[src/rtl/hilo_unit_pkg.sv]
// Shared types and constants for the HI/LO multiply result stage.
package hilo_unit_pkg;

   localparam int HILO_W      = 32;
   localparam int PROD_W      = 64;
   localparam int LATENCY_MAX = 16;
   localparam int CNT_W       = $clog2(LATENCY_MAX);

   typedef enum logic {
      IDLE = 1'b0,
      BUSY = 1'b1
   } state_e;

endpackage

[src/rtl/hilo_unit.sv]
// HI/LO register pair: commits the multiplier product after LATENCY cycles and
// serves move-from/move-to accesses, stalling them while a multiply is in flight.
module hilo_unit
   import hilo_unit_pkg::*;
#(
   parameter int LATENCY = 4
) (
   input  logic                clk,
   input  logic                reset,
   input  logic                start,
   input  logic [PROD_W-1:0]   prod,
   input  logic                mfhi,
   input  logic                mflo,
   input  logic                mthi,
   input  logic                mtlo,
   input  logic [HILO_W-1:0]   wr_data,
   output logic [HILO_W-1:0]   rd_data,
   output logic                busy,
   output logic                stall,
   output logic [HILO_W-1:0]   hi,
   output logic [HILO_W-1:0]   lo
);

   generate
      if (LATENCY < 2 || LATENCY > LATENCY_MAX) begin : g_bad_latency
         $error("hilo_unit: LATENCY must be in 2..16");
      end
   endgenerate

   localparam logic [CNT_W-1:0] CNT_LOAD = CNT_W'(LATENCY - 1);

   state_e              state_q, state_d;
   logic [CNT_W-1:0]    cnt_q, cnt_d;
   logic [PROD_W-1:0]   pend_q, pend_d;
   logic [HILO_W-1:0]   hi_q, hi_d;
   logic [HILO_W-1:0]   lo_q, lo_d;

   always_ff @(posedge clk) begin
      if (reset) begin
         state_q <= IDLE;
         cnt_q   <= '0;
         pend_q  <= '0;
         hi_q    <= '0;
         lo_q    <= '0;
      end else begin
         state_q <= state_d;
         cnt_q   <= cnt_d;
         pend_q  <= pend_d;
         hi_q    <= hi_d;
         lo_q    <= lo_d;
      end
   end

   always_comb begin
      state_d = state_q;
      cnt_d   = cnt_q;
      pend_d  = pend_q;
      hi_d    = hi_q;
      lo_d    = lo_q;

      unique case (state_q)
         IDLE: begin
            // Moves write here; a same-cycle start will later overwrite them at commit.
            if (mthi) hi_d = wr_data;
            if (mtlo) lo_d = wr_data;
            if (start) begin
               pend_d  = prod;
               cnt_d   = CNT_LOAD;
               state_d = BUSY;
            end
         end
         BUSY: begin
            if (start) begin
               // Restart: the in-flight product is dropped without committing.
               pend_d = prod;
               cnt_d  = CNT_LOAD;
            end else if (cnt_q == CNT_W'(1)) begin
               hi_d    = pend_q[PROD_W-1:HILO_W];
               lo_d    = pend_q[HILO_W-1:0];
               cnt_d   = '0;
               state_d = IDLE;
            end else begin
               cnt_d = cnt_q - CNT_W'(1);
            end
         end
         default: state_d = IDLE;
      endcase
   end

   always_comb begin
      busy  = (state_q == BUSY);
      stall = busy & (mfhi | mflo | mthi | mtlo);
      if (mfhi)      rd_data = hi_q;
      else if (mflo) rd_data = lo_q;
      else           rd_data = '0;
   end

   assign hi = hi_q;
   assign lo = lo_q;

endmodule

[config.mk]
export PLATFORM = asap7
export DESIGN_NAME = hilo_unit
export DESIGN_NICKNAME = d
export VERILOG_FILES = /design/src/rtl/hilo_unit_pkg.sv /design/src/rtl/hilo_unit.sv
export SDC_FILE = /design/constraint.sdc
export NUM_CORES = 1
export LEC_CHECK = 0
export BUFFER_PORTS_ARGS = -buffer_cell BUFx2_ASAP7_75t_R
export CAP_MARGIN = 30
export CORE_ASPECT_RATIO = 0.9
export CORE_MARGIN = 1.2
export CORE_UTILIZATION = 49
export CORNER = TC
export CTS_CLUSTER_DIAMETER = 20
export DETAILED_ROUTE_END_ITERATION = 6
export PLACE_DENSITY_LB_ADDON = 0.12
export SYNTH_ARGS = -nofsm -noshare
export SYNTH_HDL_FRONTEND = slang
export SYNTH_SLANG_ARGS = --single-unit
[constraint.sdc]
# times in ps, capacitances in fF
create_clock -name clk -period 221 [get_ports clk]
set_input_delay 22.1 -clock clk [delete_from_list [all_inputs] [get_ports clk]]
set_output_delay 22.1 -clock clk [all_outputs]
set_load 1 [all_outputs]
# Word level (Yosys, flattened, before mapping)
# Cells that the tools add are included.
[totals]
output_inout_bits = 98
wordCells = 38
inputBits = 103
regBits = 133
[classes]
addsub = 1
mux = 19
eq_ne = 6
bitwise = 5
n_reduce_logical = 2
[ops]
columns = ["cell", "count"]
rows = [
  ["$mux W32", 8],
  ["$pmux W32 S2", 2],
  ["$mux W64", 1],
  ["$mux W4", 3],
  ["$ne A2 B2 Y1 const B", 4],
  ["$pmux W4 S2", 1],
  ["$reduce_and A3 Y1", 2],
  ["$eq A4 B1 Y1 const B", 1],
  ["$sub A4 B1 Y4 const B", 1],
  ["$mux W1", 3],
  ["$or A1 B1 Y1", 3],
  ["$ne A2 B1 Y1 const B", 1],
  ["$pmux W1 S2", 1],
  ["$and A1 B1 Y1", 1],
  ["$not A1 Y1", 1],
]

# Logic depth before layout (Yosys ltp)
# Gate-level depths: netlist (run 1).
[depth]
ltp_word = 4
depth_mapped = 6
ltp_nobuf = 4

# Worst setup path after synthesis (run 1)
# OpenSTA, ideal clock, no wires.
[synth_path]
kind = "reg-to-reg"
from = "register cnt_q[1]"
to = "register lo_q[1], in the netlist lo[1]"
arrival_ps = 205.5
synth_period_minus_slack_ps = 226.4
slack_ps = -5.4
path_buffers = 1
t_required_ps = 200.1
path_stages_with_launch = 6
setup_time_ps = 20.9
cell_sequence = "DFFHQNx1 -> AND2x4 -> AND5x2 -> NOR2x2 -> BUFx6f -> AOI211x1"
[synth_between]
elab_chain_cells = 3
[synth_rtl]
columns = ["element", "line_no", "source"]
rows = [
  ["from (decl)", "hilo_unit.sv:33", "logic [CNT_W-1:0] cnt_q, cnt_d;"],
  ["from (signal assigned)", "hilo_unit.sv:47", "cnt_q <= cnt_d;"],
  ["$eq A4 B1 Y1", "hilo_unit.sv:77", "end else if (cnt_q == CNT_W'(1)) begin"],
  ["$ne A2 B1 Y1 (no line)", "n/a", ""],
  ["$reduce_and A3 Y1 (no line)", "n/a", ""],
  ["to (signal assigned)", "hilo_unit.sv:50", "lo_q <= lo_d;"],
  ["to (decl)", "hilo_unit.sv:36", "logic [HILO_W-1:0] lo_q, lo_d;"],
]
# Every way passes these cells.
# A chain may end at the register's enable or synchronous reset.

# Final worst setup path (run 1)
[layout_path]
from = "register state_q, in the netlist busy"
to = "output port stall"
[layout_between]
elab_chain_cells = 1
[layout_rtl]
columns = ["element", "line_no", "source"]
rows = [
  ["from (decl)", "hilo_unit.sv:32", "state_e state_q, state_d;"],
  ["from (signal assigned)", "hilo_unit.sv:46", "state_q <= state_d;"],
  ["$and A1 B1 Y1", "hilo_unit.sv:92", "stall = busy & (mfhi | mflo | mthi | mtlo);"],
  ["to (decl)", "hilo_unit.sv:19", "output logic stall,"],
]
# Every way passes these cells.

==> impl_metrics.ini, run 1 <==
[hold_path]
hp-class = in -> reg
holdPathStages = 4
whs_endpoint = pend_q[47]
worstHoldStart = prod[47]

[sta]
fmaxAchievable_ghz = 4.04
slew_violations = 0
setup_ws_ps = -26.4
worst-slew-pin-transition_ps = 213
min_period_over_period = 1.12
rsz_0062_raised_after_global_routing = yes
fin_skew_ps = 7.20
fin_crit_ps = 247
setup-tns-final_ps = -1993
timing.hold.ws_ps = 3.55
hold_viol_final = 0
max-slew-margin-rel = 0.336
timing.final.setup_violations = 101

[critical_path]
critical_path_depth = 4
critical_path.reg2reg.endpoint = hi[20]
required_ps = 199
crit_slowest_cell = DFFHQNx3_ASAP7_75t_R
worstSetupStartpointType = flip-flop
cp-end-kind = output port
timing.reg2reg.worst_path_depth = 5
path_buf_inv = 3
worst-r2r-setup-slack_ps = -25
critical_path.reg2reg.startpoint = busy
crit_path_frequent_cell = BUFx6f_ASAP7_75t_R
timing.setup.critical_path_class = reg -> out
cp_top_family = flip-flops
path_max_fanout = 3
crit_path_cell_chain = INVx4 -> BUFx6f -> AND2x4 -> BUFx6f
worst_path_largest_cell_delay_ps = 76
critical_path_arrival_ps = 225

[floorplan]
core-area_um2 = 191
fp.dieH_um = 15.7
die-width_um = 17.2
start_util = 0.505
floorplan.rows = 48
design.portCount = 201
floorplan.die_area_um2 = 270

[global_routing]
globalRoute.totalOverflow = 0
first_global_vias = 8101
global_route.usage.m4 = 0.0369
grtUsageTotal = 0.115
global_route_wire_length_before_repair_mm = 4.02
grtUsagem3 = 0.227
global_route.usage.m2 = 0.256
grt_most_used_layer = M2
largest_net_degree_at_the_start_of_global_routing = 131

[cts]
ctsRootBufferMaster = BUFx4_ASAP7_75t_R
clkSlewWorstSetupHoldPaths_ps = 16
worst_skew_pair.late_latency_ps = 85
cts_buffers = 17
clock_path_buffers = 2
h-tree-depth = 4
cts_tree = done
clock_sinks = 133

[logic_synthesis]
synth.top_cells.by_count = DFFHQNx1_ASAP7_75t_R (133), OA21x2_ASAP7_75t_R (130), NAND2x1_ASAP7_75t_R (96)
synth-async-reset-ratio = 0
ys.flop_type = DFFHQNx1_ASAP7_75t_R
netlist_top_cells_area = DFFHQNx1_ASAP7_75t_R (40%), OA21x2_ASAP7_75t_R (14%), AOI211x1_ASAP7_75t_R (12%)
synth.yosys.warnings = 1
synth_seq_cells = 133
synthDistinctLibCells = 23
synthDominantAreaCellType = DFFHQNx1_ASAP7_75t_R
post_synth_instance_area_um2 = 96.4
post_synth_inst_count = 708
synth.net_count = 811
post-synth-top-count-cell = DFFHQNx1_ASAP7_75t_R
synth_sequential_area_ratio = 0.402
post-synth-top-area-fraction = 0.402
synthesis.area_per_instance_um2 = 0.136

[detailed_routing]
drt-vias-per-instance = 6.83
detailedRoute.firstIterationViolations = 154
routed-via-count = 8654
drt_drc_violations_left = 0
drt.antenna.violating_nets = 0
drt_pre_antenna_iters = 4
avgRoutedWirePerCell_um = 2.19
postRouteWirelength_mm = 2.78

[power]
power_per_cell_area_nw_per_um2 = 16000
ir_worst_vdd_mv = 6.76
power.static_leakage_nw = 136

[place]
placed_cells_incl_taps = 974
portBuffers = 200
post_placement_setup_slack_ps = -15.8
place_hpwl_mm = 1.72
final_estimated_routing_congestion_in_global_placement = 0.546

[cells_and_area]
antenna-diode-count = 0
syn_to_final_growth_pct = 48.9
fin_nets = 1261
post_layout_nonfiller_instances = 1267
drive_gt1_frac = 0.646
finish.utilization = 0.752

[flow_run]
cap_viol_max_count = 0

[run_status]
violations = setup timing
status = finished, violations left
[per-stage QoR]
stage | power [W] | area (um2)
6_report | 0.00230 | 144
3_3_place_gp | 0.00127 | 112
2_1_floorplan | 0.00114 | 96.5
3_5_place_dp | 0.00128 | 112
5_1_grt | 0.00236 | 144
4_1_cts | 0.00224 | 136
[cell usage in the layout, fill, tap and decap left out, types with 4 or more instances in the layout]
| cell | synthesis | layout |
|---|---|---|
| BUFx10_ASAP7_75t_R | 0 | 20 |
| OA211x2_ASAP7_75t_R | 64 | 64 |
| BUFx4f_ASAP7_75t_R | 0 | 6 |
| INVx1_ASAP7_75t_R | 67 | 64 |
| DFFHQNx1_ASAP7_75t_R | 133 | 132 |
| BUFx6f_ASAP7_75t_R | 13 | 35 |
| NAND2x1_ASAP7_75t_R | 96 | 85 |
| BUFx2_ASAP7_75t_R | 53 | 346 |
| AO21x1_ASAP7_75t_R | 32 | 32 |
| BUFx12f_ASAP7_75t_R | 1 | 11 |
| AND2x4_ASAP7_75t_R | 1 | 4 |
| AOI211x1_ASAP7_75t_R | 65 | 65 |
| OA21x2_ASAP7_75t_R | 130 | 130 |
| BUFx3_ASAP7_75t_R | 1 | 100 |
| AND3x1_ASAP7_75t_R | 33 | 33 |
| INVx3_ASAP7_75t_R | 0 | 6 |
| NAND2x2_ASAP7_75t_R | 0 | 11 |
| BUFx24_ASAP7_75t_R | 0 | 5 |
[state kept, by name (all words and copies together), names as in the netlist]
| name | count |
|---|---|
| busy | 1 |
| cnt_q | 4 |
| hi | 32 |
| lo | 32 |
| pend_q | 64 |
[cell families (layout without fill, tap and decap cells)]
logic type | after synthesis | in the layout | synth area share
xor+xnor | 4 | 4 | 0.00665
buf+inv | 137 | 600 | 0.0952
compound gates | 291 | 291 | 0.362
flops | 133 | 133 | 0.402
simple gates | 143 | 143 | 0.134
[worst max path at each step]
stage,startpoint,to,slack (ps)
after floorplan,cnt_q[0],lo[1],-1
after global placement,busy,lo[19],-13
after detailed placement,busy,lo[27],-16
after CTS,busy,stall,-25
after global routing,lo[10],rd_data[10],-36
final,busy,stall,-26
[power breakdown]
part	switching, W	internal, W
sequential	0.0000420	0.000787
combinational	0.000242	0.000346
clock	0.000307	0.000580
[worst reg2reg max path, delay by kind of cell (launching register included)]
kind                   cells  stage delay [ps]
and+or+nand+nor            2               85
buffers and inverters      2               46
DFF                        1               76
AOI/OAI and AO/OA          1               17
[routing by layer]
layer | wire [um] | vias to the layer above
M7 | 0 | -
M6 | 0 | 0
M5 | 136 | 0
M4 | 263 | 129
M3 | 1330 | 570
M2 | 1040 | 4595
M1 | - | 3360
[what timing repair did]
action	CTS	global route
setup buffers	41	22
setup endpoints to repair	98	108
hold buffers	163	30
cloned	0	10
gates resized for setup	62	71
pin swaps	1	10
endpoints found under the hold margin	133	30
[area by class of cell]
cell class	count	area, um2
multi-input cells	438	49.3
flip-flops and latches	133	38.8
clock buffers	26	5.96
inverters	69	3.13
well taps	96	2.80
clock inverters	6	0.467
repair buffers	499	43.2
fillers	846	47.4
Power figures use the tool's default switching activity.
==> run 2: changes to the inputs <==
- CORE_MARGIN: 1.2 -> unset
- PLACE_DENSITY: unset -> 0.79
- PLACE_DENSITY_LB_ADDON: 0.12 -> unset
==> impl_metrics.ini, run 2 (synthesized netlist as in run 1, its figures left out) <==
[sta]
fin_crit_ps = 242
fmaxAchievable_ghz = 4.13
hold_viol_final = 0
max-slew-margin-rel = 0.461
min_period_over_period = 1.10
timing.final.setup_violations = 98
fin_skew_ps = 4.72
setup-tns-final_ps = -1296
worst-slew-pin-transition_ps = 172
setup_ws_ps = -21.3
slew_violations = 0
rsz_0062_raised_after_global_routing = yes

[place]
post_placement_setup_slack_ps = -6.83
final_estimated_routing_congestion_in_global_placement = 0.553
placed_cells_incl_taps = 971
place_hpwl_mm = 1.56
portBuffers = 200

[critical_path]
timing.setup.critical_path_class = reg -> out
critical_path.reg2reg.endpoint = hi[13]
path_max_fanout = 2
critical_path_arrival_ps = 220
critical_path.reg2reg.startpoint = busy
worstSetupStartpointType = flip-flop
worst-r2r-setup-slack_ps = -18
required_ps = 199
timing.reg2reg.worst_path_depth = 5
cp-end-kind = output port

[hold_path]
holdPathStages = 4
whs_endpoint = pend_q[15]
hp-class = in -> reg
worstHoldStart = prod[15]

[floorplan]
fp.dieH_um = 15.3
core-area_um2 = 191
floorplan.rows = 48
die-width_um = 16.8
start_util = 0.505
design.portCount = 201
floorplan.die_area_um2 = 257

[run_status]
violations = setup timing
status = finished, violations left

[detailed_routing]
detail_route.wirelength.m2_um = 885
drt.antenna.violating_nets = 0
detailedRoute.firstIterationViolations = 124
routed-wl-m3_mm = 1.24
drt-vias-per-instance = 6.90
drt_pre_antenna_iters = 4
avgRoutedWirePerCell_um = 2.07
drt_drc_violations_left = 0
routed-via-count = 8419
postRouteWirelength_mm = 2.53
detailroute.wirelength.m4_um = 289
top_layer = M5

[cts]
clkSlewWorstSetupHoldPaths_ps = 14
h-tree-depth = 4
clock_sinks = 133
worst_skew_pair.late_latency_ps = 82
ctsRootBufferMaster = BUFx4_ASAP7_75t_R
clock_path_buffers = 2
cts_tree = done
cts_buffers = 17

[global_routing]
globalRoute.totalOverflow = 0
global_route_wire_length_before_repair_mm = 3.84
grtUsageTotal = 0.116
first_global_vias = 8049
largest_net_degree_at_the_start_of_global_routing = 131

[cells_and_area]
max_flop_register = pend_q
syn_to_final_growth_pct = 41.6
largest_reg_flops = 64
fin_nets = 1217
drive_gt1_frac = 0.619
mostFrequentLayoutCells = BUFx2_ASAP7_75t_R (330), DFFHQNx1_ASAP7_75t_R (132), OA21x2_ASAP7_75t_R (130), NAND2x1_ASAP7_75t_R (96), BUFx3_ASAP7_75t_R (94)
layout.cells.most_common = BUFx2_ASAP7_75t_R
post_layout_nonfiller_instances = 1220
antenna-diode-count = 0
finish.utilization = 0.715

[power]
total_power_w = 0.00208
power.static_leakage_nw = 127
ir_worst_vdd_mv = 7.37
power_per_cell_area_nw_per_um2 = 15200

[flow_run]
cap_viol_max_count = 0
-- run 2: cell count changes in the layout (fill, tap and decap cells not counted), moves of 3 or more --
cell and delta:
BUFx2_ASAP7_75t_R -16, NAND2x1_ASAP7_75t_R +11, NAND2x2_ASAP7_75t_R -11, BUFx12f_ASAP7_75t_R -10
BUFx6f_ASAP7_75t_R -7, BUFx3_ASAP7_75t_R -6, INVx3_ASAP7_75t_R -4, BUFx16f_ASAP7_75t_R +3
-- run 2: report_power, final --
| group | leakage, nW | total [W] | switching [W] | internal, W |
|---|---|---|---|---|
| sequential | 30.3 | 0.000828 | 0.0000396 | 0.000788 |
| combinational | 89.6 | 0.000534 | 0.000226 | 0.000308 |
| clock | 7.26 | 0.000720 | 0.000270 | 0.000450 |
| total | 127 | 0.00208 | 0.000536 | 0.00155 |
-- run 2: worst max-delay path by stage --
| stage | start | end | slack [ps] | cells past startpoint |
|---|---|---|---|---|
| 5_1_grt | lo[19] | rd_data[19] | -30 | 4 |
| 3_3_place_gp | busy | hi[20] | -7 | 6 |
| 6_report | lo[19] | rd_data[19] | -21 | 4 |
| 3_5_place_dp | busy | hi[9] | -7 | 5 |
| 4_1_cts | busy | stall | -22 | 4 |
| 2_1_floorplan | cnt_q[0] | lo[1] | -1 | 5 |
-- run 2: final cells by class --
class / count / area [um2]
fillers: 839 / 54.5
multi-input cells: 438 / 48.5
flip-flops and latches: 133 / 38.8
repair buffers: 455 / 38.3
clock buffers: 28 / 4.97
inverters: 69 / 3.11
well taps: 96 / 2.80
clock inverters: 1 / 0.0729
-- run 2: timing repair --
action                                  4_1_cts  5_1_grt
endpoints found under the setup margin       98      101
hold buffers                                163        1
setup buffers                                34       14
hold endpoints to repair                    132        1
pin swaps                                    19        6
gates resized for setup                      56        7
cloned                                        7        2
-- run 2: metrics by stage --
| step | hold WS [ps] | instance area (um2) |
|---|---|---|
| floorplan | 33.0 | 96.5 |
| global placement | 57.5 | 112 |
| detailed placement | 57.6 | 112 |
| CTS | 2.57 | 135 |
| global route | 0.548 | 137 |
| finish | 4.99 | 137 |
-- run 2: worst max-delay path, stage by stage (launching register included) --
cell and delay, ps:
DFFHQNx1_ASAP7_75t_R 55, INVx1_ASAP7_75t_R 18, AND3x1_ASAP7_75t_R 27, AO21x1_ASAP7_75t_R 19, BUFx3_ASAP7_75t_R 19
-- run 2: layer usage --
| metal | vias up | track usage |
|---|---|---|
| M7 | - | 0 |
| M2 | 4418 | 0.248 |
| M4 | 134 | 0.0404 |
| M6 | 0 | 0 |
| M3 | 598 | 0.242 |
| M1 | 3269 | - |
| M5 | 0 | 0.0347 |
